The PDK used here is ASAP7 with modified .lib files: the timing, capacitance and power values were changed, while the .lef, .gds and wire RC files are unchanged. All results below are for the modified .lib, and differ from what the original PDK gives.

### src/rtl/bbq_op_sched_pkg.sv
// Control-side types for the BBQ operation scheduler.
package BBQctrl;

    typedef enum logic {
        ST_INIT = 1'b0,
        ST_RUN  = 1'b1
    } sched_state_t;

    typedef enum logic [1:0] {
        GRANT_NONE = 2'd0,
        GRANT_ENQ  = 2'd1,
        GRANT_DEQ  = 2'd2
    } grant_t;

endpackage

### src/rtl/heap_ops_pkg.sv
// Command encoding shared by every block that talks to the BBQ heap.
package heap_ops;

    typedef enum logic [1:0] {
        HEAP_OP_ENQUE     = 2'd0,
        HEAP_OP_DEQUE_MIN = 2'd1,
        HEAP_OP_DEQUE_MAX = 2'd2
    } heap_op_t;

endpackage

### src/rtl/bbq_op_sched_out_fifo.sv
// Output buffer for dequeued buffer addresses; head is visible combinationally.
module bbq_out_fifo #(
    parameter int WIDTH = 32,
    parameter int DEPTH = 16,
    localparam int AW   = $clog2(DEPTH),
    localparam int CW   = $clog2(DEPTH + 1)
) (
    input  logic             clk,
    input  logic             rst,
    input  logic             push,
    input  logic [WIDTH-1:0] push_data,
    input  logic             pop,
    output logic [WIDTH-1:0] head_data,
    output logic [CW-1:0]    count
);

    logic [WIDTH-1:0] mem [DEPTH];
    logic [AW-1:0]    wr_ptr;
    logic [AW-1:0]    rd_ptr;
    logic             push_ok;
    logic             pop_ok;

    // A push into a full buffer is legal only when a pop frees the slot in the same cycle.
    assign pop_ok  = pop && (count != '0);
    assign push_ok = push && ((count != CW'(DEPTH)) || pop_ok);

    always_ff @(posedge clk) begin
        if (rst) begin
            wr_ptr <= '0;
            rd_ptr <= '0;
            count  <= '0;
        end else begin
            if (push_ok) wr_ptr <= wr_ptr + 1'b1;
            if (pop_ok)  rd_ptr <= rd_ptr + 1'b1;
            count <= count + CW'(push_ok) - CW'(pop_ok);
        end
    end

    always_ff @(posedge clk) begin
        if (push_ok) mem[wr_ptr] <= push_data;
    end

    assign head_data = mem[rd_ptr];

endmodule

### src/rtl/bbq_op_sched.sv
// Issues enqueue/dequeue commands to the BBQ heap, arbitrating round-robin and
// throttling dequeues by the free space left in the output buffer.
module bbq_op_sched
    import heap_ops::*;
    import BBQctrl::*;
#(
    parameter int HEAP_ENTRY_DWIDTH    = 32,
    parameter int HEAP_PRIORITY_AWIDTH = 7,
    parameter int HEAP_MAX_NUM_ENTRIES = 131071,
    parameter int OUT_BUFF_SIZE        = 16
) (
    input  logic                            clk,
    input  logic                            rst,
    input  logic                            in_valid,
    output logic                            in_ready,
    input  logic [HEAP_PRIORITY_AWIDTH-1:0] in_priority,
    input  logic [HEAP_ENTRY_DWIDTH-1:0]    in_buff_addr,
    input  logic                            heap_ready,
    output logic                            heap_in_valid,
    output heap_op_t                        heap_in_op,
    output logic [HEAP_PRIORITY_AWIDTH-1:0] heap_in_priority,
    output logic [HEAP_ENTRY_DWIDTH-1:0]    heap_in_data,
    input  logic                            heap_out_valid,
    input  logic [HEAP_ENTRY_DWIDTH-1:0]    heap_out_data,
    output logic                            out_valid,
    input  logic                            out_ready,
    output logic [HEAP_ENTRY_DWIDTH-1:0]    out_buff_addr,
    output logic                            err_overflow
);

    localparam int ENT_W = $clog2(HEAP_MAX_NUM_ENTRIES + 1);
    localparam int FCW   = $clog2(OUT_BUFF_SIZE + 1);
    localparam int SUM_W = FCW + 1;
    localparam logic [ENT_W-1:0] MAX_ENT    = ENT_W'(HEAP_MAX_NUM_ENTRIES);
    localparam logic [FCW-1:0]   FIFO_FULL  = FCW'(OUT_BUFF_SIZE);
    localparam logic [SUM_W-1:0] CREDIT_MAX = SUM_W'(OUT_BUFF_SIZE);

    sched_state_t     state;
    sched_state_t     state_nxt;
    grant_t           grant;
    grant_t           last_grant;
    logic [ENT_W-1:0] entry_cnt;
    logic [FCW-1:0]   inflight;
    logic [FCW-1:0]   fifo_cnt;
    logic             has_credit;
    logic             enq_ok;
    logic             deq_ok;
    logic             fifo_pop;
    logic             ret_err;
    logic             ret_push;
    logic             ret_taken;

    // Every outstanding dequeue owns a reserved buffer slot, so results can never overflow.
    assign has_credit = (SUM_W'(fifo_cnt) + SUM_W'(inflight)) < CREDIT_MAX;
    assign enq_ok = (state == ST_RUN) && heap_ready && in_valid && (entry_cnt < MAX_ENT);
    assign deq_ok = (state == ST_RUN) && heap_ready && (entry_cnt != '0) && has_credit;

    always_ff @(posedge clk) begin
        if (rst) begin
            state        <= ST_INIT;
            entry_cnt    <= '0;
            inflight     <= '0;
            last_grant   <= GRANT_DEQ;
            err_overflow <= 1'b0;
        end else begin
            state <= state_nxt;
            if (enq_ok && deq_ok) last_grant <= grant;
            case (grant)
                GRANT_ENQ: entry_cnt <= entry_cnt + 1'b1;
                GRANT_DEQ: entry_cnt <= entry_cnt - 1'b1;
                default:   ;
            endcase
            inflight <= inflight + FCW'(grant == GRANT_DEQ) - FCW'(ret_taken);
            if (ret_err) err_overflow <= 1'b1;
        end
    end

    always_comb begin
        state_nxt        = state;
        grant            = GRANT_NONE;
        in_ready         = 1'b0;
        heap_in_valid    = 1'b0;
        heap_in_op       = HEAP_OP_ENQUE;
        heap_in_priority = '0;
        heap_in_data     = '0;
        case (state)
            ST_INIT: if (heap_ready) state_nxt = ST_RUN;
            ST_RUN: begin
                if (enq_ok && deq_ok)
                    grant = (last_grant == GRANT_DEQ) ? GRANT_ENQ : GRANT_DEQ;
                else if (enq_ok)
                    grant = GRANT_ENQ;
                else if (deq_ok)
                    grant = GRANT_DEQ;
            end
            default: state_nxt = ST_INIT;
        endcase
        if (rst) grant = GRANT_NONE;
        case (grant)
            GRANT_ENQ: begin
                in_ready         = 1'b1;
                heap_in_valid    = 1'b1;
                heap_in_op       = HEAP_OP_ENQUE;
                heap_in_priority = in_priority;
                heap_in_data     = in_buff_addr;
            end
            GRANT_DEQ: begin
                heap_in_valid = 1'b1;
                heap_in_op    = HEAP_OP_DEQUE_MIN;
            end
            default: ;
        endcase
    end

    // Unsolicited results, or results with nowhere to go, are dropped and flagged.
    assign out_valid = !rst && (fifo_cnt != '0);
    assign fifo_pop  = out_valid && out_ready;
    assign ret_err   = heap_out_valid &&
                       ((inflight == '0) || ((fifo_cnt == FIFO_FULL) && !fifo_pop));
    assign ret_push  = heap_out_valid && !ret_err;
    assign ret_taken = heap_out_valid && (inflight != '0);

    bbq_out_fifo #(
        .WIDTH (HEAP_ENTRY_DWIDTH),
        .DEPTH (OUT_BUFF_SIZE)
    ) u_out_fifo (
        .clk       (clk),
        .rst       (rst),
        .push      (ret_push),
        .push_data (heap_out_data),
        .pop       (fifo_pop),
        .head_data (out_buff_addr),
        .count     (fifo_cnt)
    );

endmodule

### config.mk
export PLATFORM = asap7
export DESIGN_NAME = bbq_op_sched
export DESIGN_NICKNAME = d
export VERILOG_FILES = /design/src/rtl/bbq_op_sched_pkg.sv /design/src/rtl/heap_ops_pkg.sv /design/src/rtl/bbq_op_sched_out_fifo.sv /design/src/rtl/bbq_op_sched.sv
export SDC_FILE = /design/constraint.sdc
export NUM_CORES = 1
export LEC_CHECK = 0
export BC_NLDM_LIB_FILES = /design/modified/asap7sc7p5t_AO_RVT_FF_nldm_211120.lib /design/modified/asap7sc7p5t_INVBUF_RVT_FF_nldm_220122.lib /design/modified/asap7sc7p5t_OA_RVT_FF_nldm_211120.lib /design/modified/asap7sc7p5t_SIMPLE_RVT_FF_nldm_211120.lib /design/modified/asap7sc7p5t_SEQ_RVT_FF_nldm_220123.lib
export BUFFER_PORTS_ARGS = -buffer_cell BUFx2_ASAP7_75t_R
export CAP_MARGIN = 15
export CORE_UTILIZATION = 45
export CORNER = BC
export DETAILED_ROUTE_END_ITERATION = 8
export GPL_ROUTABILITY_DRIVEN = 1
export GPL_TIMING_DRIVEN = 1
export PLACE_DENSITY_LB_ADDON = 0.2
export SYNTH_ARGS = -nofsm -noshare
export SYNTH_HDL_FRONTEND = slang
export SYNTH_SLANG_ARGS = --single-unit
### constraint.sdc
# times in ps, capacitances in fF
create_clock -name clk -period 290 [get_ports clk]
set_input_delay 58 -clock clk [delete_from_list [all_inputs] [get_ports clk]]
set_output_delay 58 -clock clk [all_outputs]
set_load 5 [all_outputs]
### asap7_excerpts/config.mk
# From asap7/config.mk (excerpt)
# A value set with ?= is a default, which the design's own settings replace.
export DONT_USE_CELLS          = *x1p*_ASAP7* *xp*_ASAP7*
export DONT_USE_CELLS          += SDF* ICG*
export IO_PLACER_H             ?= M4
export IO_PLACER_V             ?= M5
export MIN_ROUTING_LAYER       ?= M2
export MIN_CLK_ROUTING_LAYER   ?= M4
export MAX_ROUTING_LAYER       ?= M7
### asap7_excerpts/tech.lef
# From asap7/lef/asap7_tech_1x_201209.lef (excerpt)
LAYER M2
  TYPE ROUTING ;
  DIRECTION HORIZONTAL ;
  WIDTH 0.018 ;
  PITCH 0.045 0.036 ;
END M2
LAYER M3
  TYPE ROUTING ;
  DIRECTION VERTICAL ;
  PITCH 0.036 ;
  WIDTH 0.018 ;
END M3
LAYER M4
  TYPE ROUTING ;
  DIRECTION HORIZONTAL ;
  PITCH 0.048 ;
  WIDTH 0.024 ;
END M4
LAYER M5
  TYPE ROUTING ;
  DIRECTION VERTICAL ;
  PITCH 0.048 ;
  WIDTH 0.024 ;
END M5
LAYER M6
  TYPE ROUTING ;
  DIRECTION HORIZONTAL ;
  PITCH 0.064 ;
  WIDTH 0.032 ;
END M6
LAYER M7
  TYPE ROUTING ;
  DIRECTION VERTICAL ;
  PITCH 0.064 ;
  WIDTH 0.032 ;
  TYPE ROUTING ;
  DIRECTION VERTICAL ;
END M7
# From asap7/lef/asap7sc7p5t_28_R_1x_220121a.lef (excerpt)
SITE asap7sc7p5t
  CLASS CORE ;
  SIZE 0.054 BY 0.270 ;
END asap7sc7p5t
### asap7_excerpts/setRC.tcl
# From asap7/setRC.tcl (excerpt)
# kohm/um and fF/um, for estimates until the routed wires are extracted.
set_layer_rc -layer M2 -resistance 4.62311E-02 -capacitance 1.84542E-01
set_layer_rc -layer M3 -resistance 3.63251E-02 -capacitance 1.53955E-01
set_layer_rc -layer M4 -resistance 2.03083E-02 -capacitance 1.89434E-01
set_layer_rc -layer M5 -resistance 1.93005E-02 -capacitance 1.71593E-01
set_layer_rc -layer M6 -resistance 1.18619E-02 -capacitance 1.76146E-01
set_layer_rc -layer M7 -resistance 1.25311E-02 -capacitance 1.47030E-01
set_wire_rc -signal -resistance 3.23151E-02 -capacitance 1.73323E-01
set_wire_rc -clock -resistance 5.13971E-02 -capacitance 1.44549E-01
### asap7_excerpts/modified/cells.lib
/* Modified .lib (not the original ASAP7 values) */
/* An excerpt, not the whole library; the values are the modified ones that the flow read. Cells:
   for some kinds of gate, the type with the most total area after synthesis of the first run. It
   also covers part of the worst setup path after layout of the first run. Delay tables are given
   for some arcs of that path, cut to the rows and columns near its slews and loads. Where several
   tables fit an arc's edges, the slowest sets its delay; tables that set no delay on this path are
   left out. The other tables are samples, cut to their first index points. All files have the units
   and conditions of the first. Everything else is left out. */
/* /design/modified/asap7sc7p5t_AO_RVT_FF_nldm_211120.lib (modified) */
library (asap7sc7p5t_AO_RVT_FF_nldm_211120) {
  delay_model : table_lookup;
  capacitive_load_unit (1,ff);
  leakage_power_unit : "1pW";
  time_unit : "1ps";
  voltage_unit : "1V";
  nom_voltage : 0.77;
  lu_table_template (delay_template_7x7_x1) {
    variable_1 : input_net_transition;
    variable_2 : total_output_net_capacitance;
  }
  cell (AO21x1_ASAP7_75t_R) {
    area : 0.08748;
    leakage_power () {
      value : 116.461;
    }
    pin (Y) {
      direction : output;
      function : "(A1 * A2) + (B)";
      timing () {
        related_pin : "A2";
        timing_sense : positive_unate;
        timing_type : combinational;
        cell_fall (delay_template_7x7_x1) {
          index_1 ("5, 10");
          index_2 ("1.44, 2.88");
          values ( \
            "9.10084, 11.2899", \
            "9.89312, 12.0752" \
          );
        }
      }
    }
    pin (A1) {
      direction : input;
      capacitance : 0.576607;
      rise_capacitance : 0.576607;
      fall_capacitance : 0.568785;
    }
    pin (A2) {
      direction : input;
      capacitance : 0.589781;
      rise_capacitance : 0.589781;
      fall_capacitance : 0.589621;
    }
    pin (B) {
      direction : input;
      capacitance : 0.590051;
      rise_capacitance : 0.582941;
      fall_capacitance : 0.590051;
    }
  }
}
/* /design/modified/asap7sc7p5t_INVBUF_RVT_FF_nldm_220122.lib (modified) */
library (asap7sc7p5t_INVBUF_RVT_FF_nldm_211120) {
  lu_table_template (delay_template_7x7_x1) {
    variable_1 : input_net_transition;
    variable_2 : total_output_net_capacitance;
  }
  cell (BUFx2_ASAP7_75t_R) {
    area : 0.0729;
    leakage_power () {
      value : 233.972;
    }
    pin (Y) {
      direction : output;
      function : "A";
      timing () {
        related_pin : "A";
        timing_sense : positive_unate;
        timing_type : combinational;
        cell_fall (delay_template_7x7_x1) {
          index_1 ("5, 10");
          index_2 ("1.44, 2.88, 5.76");
          values ( \
            "11.6537, 13.5768, 16.8963", \
            "13.0787, 15.0032, 18.2972" \
          );
        }
      }
    }
    pin (A) {
      direction : input;
      capacitance : 0.455863;
      rise_capacitance : 0.455863;
      fall_capacitance : 0.455598;
    }
  }
  cell (INVx1_ASAP7_75t_R) {
    area : 0.04374;
    leakage_power () {
      value : 50.2289;
    }
    pin (Y) {
      direction : output;
      function : "!A";
      timing () {
        related_pin : "A";
        timing_sense : negative_unate;
        timing_type : combinational;
        cell_rise (delay_template_7x7_x1) {
          index_1 ("5, 10");
          index_2 ("0.72, 1.44, 2.88");
          values ( \
            "2.93439, 4.05016, 6.235", \
            "3.76945, 5.00027, 7.17527" \
          );
        }
      }
    }
    pin (A) {
      direction : input;
      capacitance : 0.50595;
      rise_capacitance : 0.505922;
      fall_capacitance : 0.50595;
    }
  }
}
/* /design/modified/asap7sc7p5t_OA_RVT_FF_nldm_211120.lib (modified) */
library (asap7sc7p5t_OA_RVT_FF_nldm_211120) {
  lu_table_template (delay_template_7x7_x1) {
    variable_1 : input_net_transition;
    variable_2 : total_output_net_capacitance;
  }
  power_lut_template (power_template_7x7_x1) {
    variable_1 : input_transition_time;
    variable_2 : total_output_net_capacitance;
  }
  cell (OA21x2_ASAP7_75t_R) {
    area : 0.10206;
    leakage_power () {
      value : 272.304;
    }
    pin (Y) {
      direction : output;
      function : "(A1 * B) + (A2 * B)";
      timing () {
        related_pin : "B";
        timing_sense : positive_unate;
        timing_type : combinational;
        when : "(A1 * A2)";
        cell_fall (delay_template_7x7_x1) {
          index_1 ("5, 10");
          index_2 ("1.44, 2.88");
          values ( \
            "6.73256, 7.85786", \
            "7.63301, 8.74438" \
          );
        }
      }
      internal_power () {
        related_pin : "B";
        when : "(!A1 * A2)";
        rise_power (power_template_7x7_x1) {
          index_1 ("5, 10, 20");
          index_2 ("1.44, 2.88");
          values ( \
            "0.168036, 0.175812", \
            "0.16347, 0.17073", \
            "0.159789, 0.164985" \
          );
        }
      }
    }
    pin (A1) {
      direction : input;
      capacitance : 0.674009;
      rise_capacitance : 0.665031;
      fall_capacitance : 0.674009;
    }
    pin (A2) {
      direction : input;
      capacitance : 0.706854;
      rise_capacitance : 0.706854;
      fall_capacitance : 0.706779;
    }
    pin (B) {
      direction : input;
      capacitance : 0.69359;
      rise_capacitance : 0.69359;
      fall_capacitance : 0.685885;
    }
  }
}
/* /design/modified/asap7sc7p5t_SIMPLE_RVT_FF_nldm_211120.lib (modified) */
library (asap7sc7p5t_SIMPLE_RVT_FF_nldm_250407) {
  lu_table_template (delay_template_7x7) {
    variable_1 : input_net_transition;
    variable_2 : total_output_net_capacitance;
  }
  power_lut_template (power_template_7x7) {
    variable_1 : input_transition_time;
    variable_2 : total_output_net_capacitance;
  }
  cell (AND3x1_ASAP7_75t_R) {
    area : 0.08748;
    cell_leakage_power : 144.44;
    leakage_power () {
      value : 144.44;
    }
    pin (Y) {
      direction : output;
      function : "(A * B * C)";
      timing () {
        related_pin : "A";
        timing_sense : positive_unate;
        timing_type : combinational;
        cell_rise (delay_template_7x7) {
          index_1 ("5, 10");
          index_2 ("0.72, 1.44");
          values ( \
            "10.262, 11.9299", \
            "11.0801, 12.7387" \
          );
        }
      }
    }
    pin (A) {
      direction : input;
      capacitance : 0.574923;
      rise_capacitance : 0.574131;
      fall_capacitance : 0.574923;
    }
    pin (B) {
      direction : input;
      capacitance : 0.538953;
      rise_capacitance : 0.538953;
      fall_capacitance : 0.529123;
    }
    pin (C) {
      direction : input;
      capacitance : 0.567967;
      rise_capacitance : 0.567967;
      fall_capacitance : 0.557461;
    }
  }
  cell (FAx1_ASAP7_75t_R) {
    area : 0.20412;
    cell_leakage_power : 392.661;
    leakage_power () {
      value : 392.661;
    }
    pin (CON) {
      direction : output;
      function : "(!A * !B) + (!A * !CI) + (!B * !CI)";
      timing () {
        related_pin : "A";
        timing_sense : negative_unate;
        timing_type : combinational;
        cell_rise (delay_template_7x7) {
          index_1 ("5, 10");
          index_2 ("0.72, 1.44");
          values ( \
            "11.0964, 14.0825", \
            "12.1663, 15.1625" \
          );
        }
      }
    }
    pin (SN) {
      direction : output;
      function : "(A * B * !CI) + (A * !B * CI) + (!A * B * CI) + (!A * !B * !CI)";
    }
    pin (A) {
      direction : input;
      capacitance : 1.59376;
      rise_capacitance : 1.59376;
      fall_capacitance : 1.59229;
    }
    pin (B) {
      direction : input;
      capacitance : 1.74874;
      rise_capacitance : 1.74619;
      fall_capacitance : 1.74874;
    }
    pin (CI) {
      direction : input;
      capacitance : 1.28801;
      rise_capacitance : 1.28625;
      fall_capacitance : 1.28801;
    }
  }
  cell (NAND2x1_ASAP7_75t_R) {
    area : 0.08748;
    cell_leakage_power : 130.711;
    leakage_power () {
      value : 130.711;
    }
    pin (Y) {
      direction : output;
      function : "(!A) + (!B)";
      timing () {
        related_pin : "B";
        timing_sense : negative_unate;
        timing_type : combinational;
        cell_fall (delay_template_7x7) {
          index_1 ("10, 20, 40, 80");
          index_2 ("0.72, 1.44");
          values ( \
            "4.97168, 6.43748", \
            "6.02118, 7.96694", \
            "7.21108, 9.82232", \
            "8.39392, 11.7674" \
          );
        }
      }
      internal_power () {
        related_pin : "B";
        rise_power (power_template_7x7) {
          index_1 ("5, 10");
          index_2 ("0.72, 1.44");
          values ( \
            "0.271942, 0.29732", \
            "0.248027, 0.270045" \
          );
        }
      }
    }
    pin (A) {
      direction : input;
      capacitance : 0.981872;
      rise_capacitance : 0.981872;
      fall_capacitance : 0.951232;
    }
    pin (B) {
      direction : input;
      capacitance : 0.9833;
      rise_capacitance : 0.981835;
      fall_capacitance : 0.9833;
    }
  }
  cell (NOR2x1_ASAP7_75t_R) {
    area : 0.08748;
    cell_leakage_power : 100.003;
    leakage_power () {
      value : 100.003;
    }
    pin (Y) {
      direction : output;
      function : "(!A * !B)";
      timing () {
        related_pin : "A";
        timing_sense : negative_unate;
        timing_type : combinational;
        cell_rise (delay_template_7x7) {
          index_1 ("5, 10, 20");
          index_2 ("0.72, 1.44");
          values ( \
            "3.98137, 5.08985", \
            "4.69651, 5.84037", \
            "5.61784, 6.98163" \
          );
        }
      }
    }
    pin (A) {
      direction : input;
      capacitance : 1.12212;
      rise_capacitance : 1.08433;
      fall_capacitance : 1.12212;
    }
    pin (B) {
      direction : input;
      capacitance : 1.13732;
      rise_capacitance : 1.13732;
      fall_capacitance : 1.1353;
    }
  }
  cell (OR3x1_ASAP7_75t_R) {
    area : 0.08748;
    cell_leakage_power : 110.666;
    leakage_power () {
      value : 110.666;
    }
    pin (Y) {
      direction : output;
      function : "(A) + (B) + (C)";
      timing () {
        related_pin : "C";
        timing_sense : positive_unate;
        timing_type : combinational;
        cell_fall (delay_template_7x7) {
          index_1 ("5, 10");
          index_2 ("0.72, 1.44, 2.88");
          values ( \
            "17.9708, 20.3068, 24.1828", \
            "18.7756, 21.1107, 24.9857" \
          );
        }
      }
    }
    pin (A) {
      direction : input;
      capacitance : 0.68638;
      rise_capacitance : 0.68638;
      fall_capacitance : 0.68509;
    }
    pin (B) {
      direction : input;
      capacitance : 0.643846;
      rise_capacitance : 0.631533;
      fall_capacitance : 0.643846;
    }
    pin (C) {
      direction : input;
      capacitance : 0.678581;
      rise_capacitance : 0.664821;
      fall_capacitance : 0.678581;
    }
  }
  cell (TIELOx1_ASAP7_75t_R) {
    area : 0.04374;
    cell_leakage_power : 1.99117;
    leakage_power () {
      value : 1.99117;
    }
    pin (L) {
      direction : output;
      function : "0";
    }
  }
  cell (XNOR2x2_ASAP7_75t_R) {
    area : 0.16038;
    cell_leakage_power : 385.913;
    leakage_power () {
      value : 385.913;
    }
    pin (Y) {
      direction : output;
      function : "(A * B) + (!A * !B)";
      timing () {
        related_pin : "A";
        timing_sense : non_unate;
        timing_type : combinational;
        cell_rise (delay_template_7x7) {
          index_1 ("5, 10");
          index_2 ("1.44, 2.88");
          values ( \
            "13.2706, 14.7217", \
            "14.01, 15.4646" \
          );
        }
      }
    }
    pin (A) {
      direction : input;
      capacitance : 0.85497;
      rise_capacitance : 0.849906;
      fall_capacitance : 0.85497;
    }
    pin (B) {
      direction : input;
      capacitance : 0.801329;
      rise_capacitance : 0.801329;
      fall_capacitance : 0.725391;
    }
  }
}
/* /design/modified/asap7sc7p5t_SEQ_RVT_FF_nldm_220123.lib (modified) */
library (asap7sc7p5t_SEQ_RVT_FF_nldm_220123) {
  lu_table_template (delay_template_7x7) {
    variable_1 : input_net_transition;
    variable_2 : total_output_net_capacitance;
  }
  power_lut_template (passive_power_template_7x1) {
    variable_1 : input_transition_time;
  }
  cell (DFFHQNx1_ASAP7_75t_R) {
    area : 0.2916;
    leakage_power () {
      value : 414.42;
    }
    pin (QN) {
      direction : output;
      function : "IQN";
    }
    pin (CLK) {
      direction : input;
      capacitance : 0.485469;
      rise_capacitance : 0.481228;
      fall_capacitance : 0.485469;
      internal_power () {
        when : "(!D * !QN)";
        fall_power (passive_power_template_7x1) {
          index_1 ("5, 10, 20");
          values ( \
            "0.781034, 0.774729, 0.769118" \
          );
        }
      }
    }
    pin (D) {
      direction : input;
      capacitance : 0.577855;
      rise_capacitance : 0.577855;
      fall_capacitance : 0.575908;
    }
    ff (IQN,IQNN) {
      clocked_on : "CLK";
      next_state : "!D";
    }
  }
  cell (DFFHQNx3_ASAP7_75t_R) {
    area : 0.32076;
    pin (QN) {
      direction : output;
      function : "IQN";
      timing () {
        related_pin : "CLK";
        timing_sense : non_unate;
        timing_type : rising_edge;
        cell_rise (delay_template_7x7) {
          index_1 ("10, 20, 40");
          index_2 ("5.76, 11.52");
          values ( \
            "27.4689, 31.6011", \
            "28.7857, 32.9264", \
            "30.7087, 34.8507" \
          );
        }
      }
    }
    pin (CLK) {
      direction : input;
      capacitance : 0.485622;
      rise_capacitance : 0.481751;
      fall_capacitance : 0.485622;
    }
    pin (D) {
      direction : input;
      capacitance : 0.578126;
      rise_capacitance : 0.578126;
      fall_capacitance : 0.57615;
    }
    ff (IQN,IQNN) {
      clocked_on : "CLK";
      next_state : "!D";
    }
  }
}
# results with the modified .lib
-- Use of the excerpt's cells after synthesis of the first run
- instances and area (cell type ; count ; total area (µm²)):
    DFFHQNx1 ; 555 ; 161.838
    NAND2x1 ; 606 ; 53.013
    OA21x2 ; 505 ; 51.540
    AO21x1 ; 301 ; 26.331
    BUFx2 ; 293 ; 21.360
    INVx1 ; 293 ; 12.816
    OR3x1 ; 86 ; 7.523
    AND3x1 ; 75 ; 6.561
    NOR2x1 ; 73 ; 6.386
    XNOR2x2 ; 16 ; 2.566
    FAx1 ; 3 ; 0.612
    TIELOx1 ; 1 ; 0.044
    other types (29) ; 410 ; 46.569
    all cells ; 3217 ; 397.159

-- Worst setup path after layout of the first run, arc by arc
Loads are pin plus wire capacitance. Wire resistance can move a delay away from a plain table lookup.
- path type: register to output
- clock arrival at the launching flip-flop: 58.6 ps
- arc by arc (cell type ; pins ; transitions ; input wire delay (ps) ; slew at the input (ps) ; fanout ; load capacitance (fF) ; cell delay (ps) ; arrival at the output (ps)):
    DFFHQNx3 ; CLK -> QN ; rise -> rise ; 0.0 ; 11.0 ; 9 ; 9.21 ; 28.9 ; 87.5
    BUFx6f ; A -> Y ; rise -> rise ; 3.5 ; 22.0 ; 3 ; 4.61 ; 14.1 ; 105.0
    BUFx12f ; A -> Y ; rise -> rise ; 1.3 ; 8.7 ; 31 ; 31.45 ; 12.0 ; 118.3
    BUFx6f ; A -> Y ; rise -> rise ; 15.5 ; 50.6 ; 18 ; 17.87 ; 22.4 ; 156.1
    NAND2x1 ; B -> Y ; rise -> fall ; 4.5 ; 24.9 ; 1 ; 0.55 ; 5.8 ; 166.4
    OA211x2 ; B -> Y ; fall -> fall ; 0.0 ; 7.4 ; 1 ; 0.82 ; 13.5 ; 180.0
    OR3x1 ; C -> Y ; fall -> fall ; 0.1 ; 5.7 ; 1 ; 0.85 ; 18.5 ; 198.6
    OA21x2 ; B -> Y ; fall -> fall ; 0.1 ; 9.1 ; 1 ; 0.79 ; 6.9 ; 205.6
    AO21x1 ; A2 -> Y ; fall -> fall ; 0.1 ; 3.9 ; 1 ; 2.01 ; 9.6 ; 215.3
    BUFx2 ; A -> Y ; fall -> fall ; 0.4 ; 9.3 ; 1 ; 5.20 ; 17.1 ; 232.7
- data arrival time: 233.4 ps
- data required time: 232.0 ps
- setup slack: -1.4 ps

# results with the modified .lib
==> impl_metrics.json, run 1 <==
{
  "crit_path_end_kind": "output port",
  "synth-main-ff-cell": "DFFHQNx1",
  "hp-class": "in2reg",
  "setup_viol": 1,
  "power.density_mw_per_mm2": 20900,
  "power.internal_mw": 6.10,
  "core_um2": 872,
  "die_h_um": 31.7,
  "final-instance-count-excl-fill": 3516,
  "portBuffers": 152,
  "async_flop_share_pct": 0,
  "ys_ff_latch": 555,
  "cp_common_cell": "BUFx6f",
  "failed_checks": "setup timing",
  "timing.final.crit_share_pct": 100,
  "ir_drop_mv": 6.01,
  "setup_tns_ps": -1.39,
  "postLayoutCoreUtil_pct": 48.3,
  "wl_m2_um": 3760,
  "cts_buffers": 37,
  "cap_violations": 0,
  "yosysMostFrequentCell": "NAND2x1",
  "grt_max_degree": 57,
  "cp_max_fo": 31,
  "reg2reg_to": "entry_cnt[6]$_SDFFE_PP0P_",
  "syn_nets": 3297,
  "grt_use_total_pct": 10.6,
  "slowest_delay_ps": 29,
  "nets": 3297,
  "cp-start-kind": "register",
  "holdBufCountCts": 0,
  "p_clk_share_pct": 21.7,
  "netlist_area_um2": 397,
  "final_max_slew_viol_count": 0,
  "dr_wl_m4_um": 682,
  "endpoint": "out_buff_addr[12]",
  "worstSetupPathType": "reg2out",
  "synth_area_leader_cell": "DFFHQNx1",
  "num_io_pins": 154,
  "seq_area_frac_synth_pct": 40.7,
  "synth_top_area_share_pct": 40.7,
  "area_growth_pct": 6.14,
  "grt_pass1_wl_um": 13700,
  "postSynthCellCount": 3217,
  "drc": 0,
  "wl_per_cell_um": 2.60,
  "fmax_ghz": 3.43,
  "m3_length_um": 4420,
  "fin_worst_skew_ps": 5.97,
  "dr.pass1.iters": 4,
  "reg2reg_slack_ps": 26,
  "yosys_warnings": 1,
  "start_util_pct": 45.5,
  "cpLargestDelayFamily": "buffers and inverters",
  "cp.buffers_inverters": 4,
  "slowest_stage": "DFFHQNx3",
  "worstPathArrival_ps": 233,
  "whs_ps": 15.0,
  "p_leak_nw": 685,
  "fin_crit_ps": 291,
  "ant_nets": 0,
  "wirelength_um": 9140,
  "drive_above_1_share_pct": 37.2,
  "p_seq_share_pct": 46.7,
  "grt_pass1_vias": 24900,
  "insertion_delay_ps": 59,
  "vias_per_cell": 7.92,
  "syn_area_per_cell_um2": 0.123,
  "placed_cells": 3432,
  "drtIter0Drc": 646,
  "yosys-top-cells-area": "DFFHQNx1, NAND2x1, OA21x2",
  "cts_sinks": 555,
  "path_cells": "BUFx6f > BUFx12f > BUFx6f > NAND2x1 > OA211x2 > OR3x1 > OA21x2 > AO21x1 > BUFx2",
  "combPwrFrac_pct": 31.6,
  "cts_root_buffer": "BUFx8",
  "relSlewSlack_pct": 55.1,
  "die_w_um": 31.7,
  "synthDistinctLibCells": 41,
  "p_sw_mw": 2.72,
  "place_hpwl_um": 5790,
  "r2r_cells": 13,
  "outcome": "finished, violations left",
  "num_antenna_cells": 0,
  "clkTransAtPathRegs_ps": 11,
  "synth_common_cells": "NAND2x1, DFFHQNx1, OA21x2",
  "rr_startpoint": "entry_cnt[9]$_SDFFE_PP0P_",
  "overflow": 0,
  "rows": 109,
  "switching_share_pct": 30.8,
  "final_hold_viol_count": 0,
  "worst_pin_slew_ps": 144,
  "timing.final.ws_setup_ps": -1.39,
  "cp.required_ps": 232,
  "cts_tree": "built",
  "htree_levels": 2,
  "die_area_mm2": 0.00101,
  "worst-path-stages": 9,
  "finalWeightedCongestion": 0.590,
  "vias": 27900,
  "clk_path_buf_depth": 3
}
## sequential cells by signal, indices dropped and copies added, names as in the netlist, named ones only
name	count
last_grant	2
err_overflow	1
u_out_fifo.rd_ptr	4
state	1
u_out_fifo.wr_ptr	4
inflight	5
u_out_fifo.mem	512
u_out_fifo.count	5
entry_cnt	17
## how the worst min path moves through the flow
stage | from | endpoint | slack [ps] | cells after the start
finish | heap_ready | state$_SDFF_PP0_ | 15 | 2
detailed placement | u_out_fifo.mem[13][6]$_DFFE_PP_ | u_out_fifo.mem[13][6]$_DFFE_PP_ | 22 | 2
floorplan | u_out_fifo.mem[13][0]$_DFFE_PP_ | u_out_fifo.mem[13][0]$_DFFE_PP_ | 22 | 2
global route | heap_ready | state$_SDFF_PP0_ | 10 | 2
global placement | u_out_fifo.mem[5][2]$_DFFE_PP_ | u_out_fifo.mem[5][2]$_DFFE_PP_ | 22 | 2
CTS | heap_ready | state$_SDFF_PP0_ | 9 | 2
## placed cells by master, fill, tap and decap left out, types with 4 or more instances in the layout
cell	synthesis	routed
AOI21x1	9	9
AND3x1	75	75
AND5x1	5	5
NOR2x1	73	73
OR4x1	13	13
AO21x1	301	301
BUFx16f	0	32
NAND3x1	4	4
AO31x2	5	5
BUFx2	293	152
BUFx8	0	5
DFFHQNx1	555	550
OR3x2	2	7
OA21x2	505	505
BUFx3	16	67
INVx2	1	16
BUFx6f	3	51
OR2x2	11	11
NAND2x2	1	8
AND2x2	70	70
XNOR2x2	16	16
INVx1	293	296
AND4x1	10	10
OR3x1	86	81
NAND2x1	606	599
OR5x1	5	5
XOR2x2	7	7
OA211x2	227	227
## kinds of logic (layout without fill, tap and decap cells)
group | Yosys count | count (layout) | synth area share [%]
adder cells (fa/ha/maj) | 3 | 3 | 0.154
AO/OA/AOI/OAI | 1065 | 1065 | 27.5
other | 1 | 1 | 0.0110
flip-flops | 555 | 555 | 40.7
buffers and inverters | 606 | 632 | 9.08
AND/OR/NAND/NOR | 964 | 964 | 21.5
XOR/XNOR | 23 | 23 | 0.929
## power groups by stage
stage | Sequential (mW) | Combinational [mW] | Clock, mW
floorplan | 4.17 | 2.40 | 0
global placement | 4.23 | 2.72 | 0
detailed placement | 4.24 | 2.74 | 0
CTS | 4.14 | 2.77 | 1.93
global route | 4.14 | 2.91 | 2.01
finish | 4.13 | 2.79 | 1.91
## layout make-up
type | instances | area (µm²)
multi-input combinational | 2055 | 200
tap | 273 | 7.96
sequential | 555 | 162
fill | 4369 | 451
clock buffer | 38 | 11.2
inverter | 294 | 12.9
tie | 1 | 0.0437
timing repair buffer | 273 | 25.1
clock inverter | 27 | 2.74
## per-layer routing
metal	track usage (%)	up-vias	share of wire, %
M4	1.59	203	7.5
M7	0	-	0
M6	0	0	0
M2	25.7	15600	41
M5	2.10	0	3.1
M3	22.1	1399	48
M1	-	10600	-
## stage by stage
| step | instance area, µm² | total power [mW] | worst slack (ps) |
|---|---|---|---|
| final | 422 | 8.82 | -1.39 |
| after global routing | 422 | 9.07 | -0.141 |
| after CTS | 420 | 8.84 | 0.178 |
| after detailed placement | 405 | 6.98 | 15.2 |
| after global placement | 405 | 6.96 | 16.9 |
| after floorplan | 397 | 6.57 | 8.88 |
## what timing repair did
| action | in CTS | in global routing |
|---|---|---|
| setup endpoints to repair | 62 | 15 |
| pin swaps | 3 | 4 |
| setup buffers | 9 | 11 |
| resized for setup | 10 | 6 |
Note: power is estimated with default switching activity, not from simulation.
==> run 2, diff against run 1 <==
Settings changed: ABC_AREA set to 1, SLEW_MARGIN set to 10.
# results with the modified .lib
==> impl_metrics.json, run 2 <==
{
  "outcome": "finished clean",
  "whs_ps": 11.4,
  "placedInstanceArea_um2": 384,
  "largest_reg_flops": 512,
  "yosysMostFrequentCell": "AO21x1",
  "insertion_delay_ps": 60,
  "vias": 25700,
  "place_hpwl_um": 5330,
  "drtIter0Drc": 568,
  "synth-main-ff-cell": "DFFHQNx1",
  "wirelength_um": 8650,
  "final_max_slew_viol_count": 0,
  "ant_nets": 0,
  "fill_cells": 4111,
  "cts_sinks": 555,
  "cp_common_cell": "AO21x1",
  "grt_max_degree": 80,
  "finalWeightedCongestion": 0.605,
  "rr_startpoint": "u_out_fifo.count[2]$_SDFF_PP0_",
  "relSlewSlack_pct": 60.0,
  "rows": 107,
  "path_cells": "INVx4 > BUFx3 > AO21x1 > AO21x1 > AND2x2 > AO21x1 > OAI22x1 > BUFx2",
  "overflow": 0,
  "portBuffers": 152,
  "async_flop_share_pct": 0,
  "cts_root_buffer": "BUFx8",
  "worst_pin_slew_ps": 128,
  "ir_drop_mv": 7.70,
  "postLayoutCoreUtil_pct": 47.4,
  "postSynthCellCount": 3015,
  "fin_worst_skew_ps": 5.97,
  "yosys_warnings": 1,
  "largest_registers": "u_out_fifo.mem (512), entry_cnt (17)",
  "worstPathArrival_ps": 226,
  "cap_violations": 0,
  "netlist_area_um2": 381,
  "cp_max_fo": 43,
  "reg2reg_slack_ps": 69,
  "fmax_ghz": 3.53,
  "synthDistinctLibCells": 37,
  "area_growth_pct": 4.33,
  "clk_path_buf_depth": 3,
  "multiInputGateArea_um2": 189,
  "crit_path_end_kind": "output port",
  "grt_pass1_wl_um": 13100,
  "start_util_pct": 45.4,
  "slowest_stage": "DFFHQNx2",
  "reg2reg_to": "u_out_fifo.mem[12][26]$_DFFE_PP_",
  "mostFrequentLayoutCells": "AO21x1, DFFHQNx1, NOR2x1",
  "seq_area_frac_synth_pct": 42.4,
  "ys_ff_latch": 555,
  "yosys-top-cells-area": "DFFHQNx1, AO21x1, NOR2x1",
  "die_w_um": 31.1,
  "num_io_pins": 154,
  "nets": 3073,
  "synth_common_cells": "AO21x1, DFFHQNx1, NOR2x1",
  "syn_nets": 3095,
  "die_area_um2": 968,
  "htree_levels": 2,
  "dr.pass1.iters": 6,
  "timing.final.crit_share_pct": 97.8,
  "grt_pass1_vias": 23800,
  "seqCellArea_um2": 162,
  "power.density_mw_per_mm2": 22700,
  "drive_above_1_share_pct": 16.9,
  "syn_area_per_cell_um2": 0.127,
  "drc": 0,
  "cp-start-kind": "register",
  "fin_crit_ps": 284,
  "synth_area_leader_cell": "DFFHQNx1",
  "vias_per_cell": 7.82,
  "core_um2": 839,
  "clkTransAtPathRegs_ps": 10,
  "worstSetupPathType": "reg2out",
  "slowest_delay_ps": 33,
  "p_total_mw": 9.01,
  "endpoint": "out_buff_addr[0]",
  "r2r_cells": 13,
  "post-cts-setup-buffer-count": 0,
  "num_antenna_cells": 0,
  "fin_area_um2": 398,
  "hp-class": "in2reg",
  "final_common_cell": "AO21x1",
  "cts_tree": "built",
  "setup_viol": 0,
  "grt_use_total_pct": 10.5,
  "final_hold_viol_count": 0,
  "cts_buffers": 36,
  "cp.required_ps": 232,
  "synth_top_area_share_pct": 42.4,
  "rsz0062_at_grt": "no",
  "wl_per_cell_um": 2.63,
  "setup_tns_ps": 0,
  "die_h_um": 31.1,
  "p_leak_nw": 573,
  "largest_register": "u_out_fifo.mem"
}
==> run 2: cell families (layout without fill, tap and decap cells) <==
kind of cell               after synthesis  count (layout)  synth area share, %
AOI/OAI and AO/OA                     1230            1230                 29.4
xor gates and xnor gates                31              31                 1.30
adders and majority gates                3               3                0.161
buffers and inverters                  387             391                 7.91
DFF                                    555             555                 42.4
other                                    1               1               0.0115
and+or+nand+nor                        808             808                 18.8
==> run 2: layer usage <==
| metal | routed length (µm) | vias to the layer above | GRT usage, % |
|---|---|---|---|
| M7 | 0 | - | 0 |
| M6 | 0 | 0 | 0 |
| M5 | 168 | 4 | 1.63 |
| M4 | 776 | 142 | 2.33 |
| M3 | 4090 | 1396 | 21.3 |
| M2 | 3610 | 14200 | 25.9 |
| M1 | - | 10000 | - |
==> run 2: timing repair <==
item                                   CTS  global route
endpoints found under the hold margin    0             0
setup endpoints to repair               22            16
hold buffers                             0             0
resized for setup                        2             6
==> run 2: critical path, delay by kind of cell, from the launching register on <==
family                 cells  cell delay, ps
buffers and inverters      3              65
AOI/OAI and AO/OA          4              37
DFF                        1              33
and+or+nand+nor            1               8
==> run 2: worst min-delay path by stage <==
stage	from	endpoint	slack, ps	cells past startpoint
2_1_floorplan	last_grant[1]$_SDFFE_PP1P_	last_grant[1]$_SDFFE_PP1P_	18	1
3_3_place_gp	last_grant[1]$_SDFFE_PP1P_	last_grant[1]$_SDFFE_PP1P_	18	1
3_5_place_dp	last_grant[1]$_SDFFE_PP1P_	last_grant[1]$_SDFFE_PP1P_	19	1
4_1_cts	heap_ready	state$_SDFF_PP0_	8	2
5_1_grt	heap_ready	state$_SDFF_PP0_	7	2
6_report	heap_ready	state$_SDFF_PP0_	11	2
==> run 2: cell type report <==
type                       instances  area share [%]
clock inverter                    27           0.652
clock buffer                      37            2.80
timing repair buffer             235            5.26
tap                              268            1.96
tie                                1          0.0110
inverter                          92            1.04
sequential                       555            40.7
multi-input combinational       2072            47.6
==> run 2: per-stage QoR <==
stage | setup slack (ps) | cells
2_1_floorplan | 60.0 | 3015
3_3_place_gp | 49.4 | 3222
3_5_place_dp | 44.6 | 3223
4_1_cts | 3.50 | 3287
5_1_grt | 1.16 | 3287
6_report | 6.34 | 3287
==> run 2: where the power goes <==
group | switching (mW) | leakage, nW | internal [mW]
combinational | 1.39 | 334 | 1.29
sequential | 0.380 | 206 | 4.07
clock | 1.01 | 32.4 | 0.875
==> run 3, diff against run 2 <==
==> constraint.sdc (replaced) <==
# times in ps, capacitances in fF
create_clock -name clk -period 290 [get_ports clk]
set_input_delay 14.5 -clock clk [delete_from_list [all_inputs] [get_ports clk]]
set_output_delay 14.5 -clock clk [all_outputs]
set_load 5 [all_outputs]
# results with the modified .lib
==> impl_metrics.json, run 3 (synthesis results as in run 2) <==
{
  "cp-start-kind": "register",
  "drtIter0Drc": 605,
  "largest_register": "u_out_fifo.mem",
  "finalWeightedCongestion": 0.574,
  "final_hold_viol_count": 0,
  "fmax_ghz": 3.66,
  "cp_max_fo": 18,
  "hp-class": "in2reg",
  "grt_pass1_vias": 24200,
  "vias_per_cell": 7.76,
  "fin_worst_skew_ps": 5.45,
  "htree_levels": 2,
  "nets": 3179,
  "worst_pin_slew_ps": 189,
  "drive_above_1_share_pct": 19.8,
  "fin_crit_ps": 273,
  "m3_length_um": 4260,
  "outcome": "finished clean",
  "start_util_pct": 45.4,
  "grt_use_total_pct": 10.6,
  "num_antenna_cells": 0,
  "die_w_um": 31.1,
  "overflow": 0,
  "drc": 0,
  "placedInstanceArea_um2": 382,
  "grt_max_degree": 83,
  "cts_tree": "built",
  "ir_drop_mv": 7.38,
  "place_hpwl_um": 5300,
  "power.density_mw_per_mm2": 22300,
  "mostFrequentLayoutCells": "AO21x1, DFFHQNx1, NOR2x1",
  "reg2reg_slack_ps": 61,
  "timing.final.crit_share_pct": 94.2,
  "wirelength_um": 8730,
  "ant_nets": 0,
  "cts_resized": 0,
  "cp.required_ps": 276,
  "relSlewSlack_pct": 41.0,
  "setup_viol": 0,
  "vias": 26300,
  "cts_buffers": 35,
  "placed_cells": 3206,
  "post-cts-setup-buffer-count": 0,
  "area_growth_pct": 5.98,
  "grt_pass1_wl_um": 13200,
  "cts_sinks": 555,
  "clk_path_buf_depth": 3,
  "rows": 107,
  "setup_tns_ps": 0,
  "wl_m2_um": 3540,
  "largest_registers": "u_out_fifo.mem (512), entry_cnt (17)",
  "fin_area_um2": 404,
  "dr.pass1.iters": 4,
  "largest_reg_flops": 512,
  "worstSetupPathType": "reg2out",
  "final-instance-count-excl-fill": 3391,
  "portBuffers": 152,
  "p_leak_nw": 582,
  "wl_per_cell_um": 2.57,
  "rsz0062_at_grt": "no",
  "insertion_delay_ps": 58,
  "cts_root_buffer": "BUFx8",
  "num_io_pins": 154,
  "die_h_um": 31.1,
  "final_common_cell": "AO21x1",
  "die_area_um2": 968,
  "cap_violations": 0,
  "dr_wl_m4_um": 806,
  "final_max_slew_viol_count": 0,
  "core_um2": 839,
  "crit_path_end_kind": "output port",
  "worstPathArrival_ps": 259,
  "clkTransAtPathRegs_ps": 11
}
[run 3: path summary, 6_finish.rpt]
check / to / start / depth (start not counted)
min: u_out_fifo.mem[1][12]$_DFFE_PP_ / heap_out_data[12] / 4
max reg2reg: u_out_fifo.mem[13][6]$_DFFE_PP_ / u_out_fifo.count[2]$_SDFF_PP0_ / 15
max: heap_in_valid / u_out_fifo.count[2]$_SDFF_PP0_ / 11
min reg2reg: u_out_fifo.rd_ptr[3]$_SDFFE_PP0P_ / u_out_fifo.rd_ptr[3]$_SDFFE_PP0P_ / 1
[run 3: cell type report]
class / instances / area, µm²
well taps: 268 / 7.81
clock buffers: 38 / 11.2
tie cells: 1 / 0.0437
fillers: 4221 / 435
multi-input cells: 2072 / 189
clock inverters: 23 / 1.95
inverters: 92 / 4.10
flip-flops and latches: 555 / 162
repair buffers: 342 / 27.9
[run 3: power breakdown]
| part | internal, mW | switching (mW) | total, mW |
|---|---|---|---|
| clock network | 0.871 | 0.998 | 1.87 |
| registers | 4.07 | 0.374 | 4.44 |
| logic | 1.31 | 1.40 | 2.72 |
| total | 6.25 | 2.77 | 9.03 |
[run 3: critical path, stage by stage, from the launching register on]
cell and delay [ps]:
DFFHQNx1 31, NOR2x1 8, INVx1 6, NOR2x1 5, NOR3x1 7, OAI21x1 6
NOR3x1 5, NAND2x1 5, INVx1 21, NOR2x1 32, INVx1 38, BUFx2 26
[run 3: routing by layer]
layer | share of wire, % | track usage [%] | up-vias
M1 | - | - | 10200
M2 | 41 | 25.3 | 14600
M3 | 49 | 22.2 | 1426
M4 | 9.2 | 2.41 | 108
M5 | 1.4 | 1.24 | 0
M6 | 0 | 0 | 0
M7 | 0 | 0 | -
[run 3: repair_timing]
item / 4_1_cts / 5_1_grt
setup endpoints to repair: 0 / 0
hold buffers: 124 / 0
endpoints found under the hold margin: 541 / 0
[run 3: through the flow]
stage                     setup WS (ps)  hold WS (ps)  power, mW  utilization, %
final                              16.9          3.23       9.03            48.2
after global routing               3.66         0.437       9.28            48.2
after CTS                          14.9        0.0893       9.06            48.2
after detailed placement           79.2          18.2       7.21            45.5
after global placement             84.0          18.2       7.20            45.5
after floorplan                     110          17.0       6.90               -
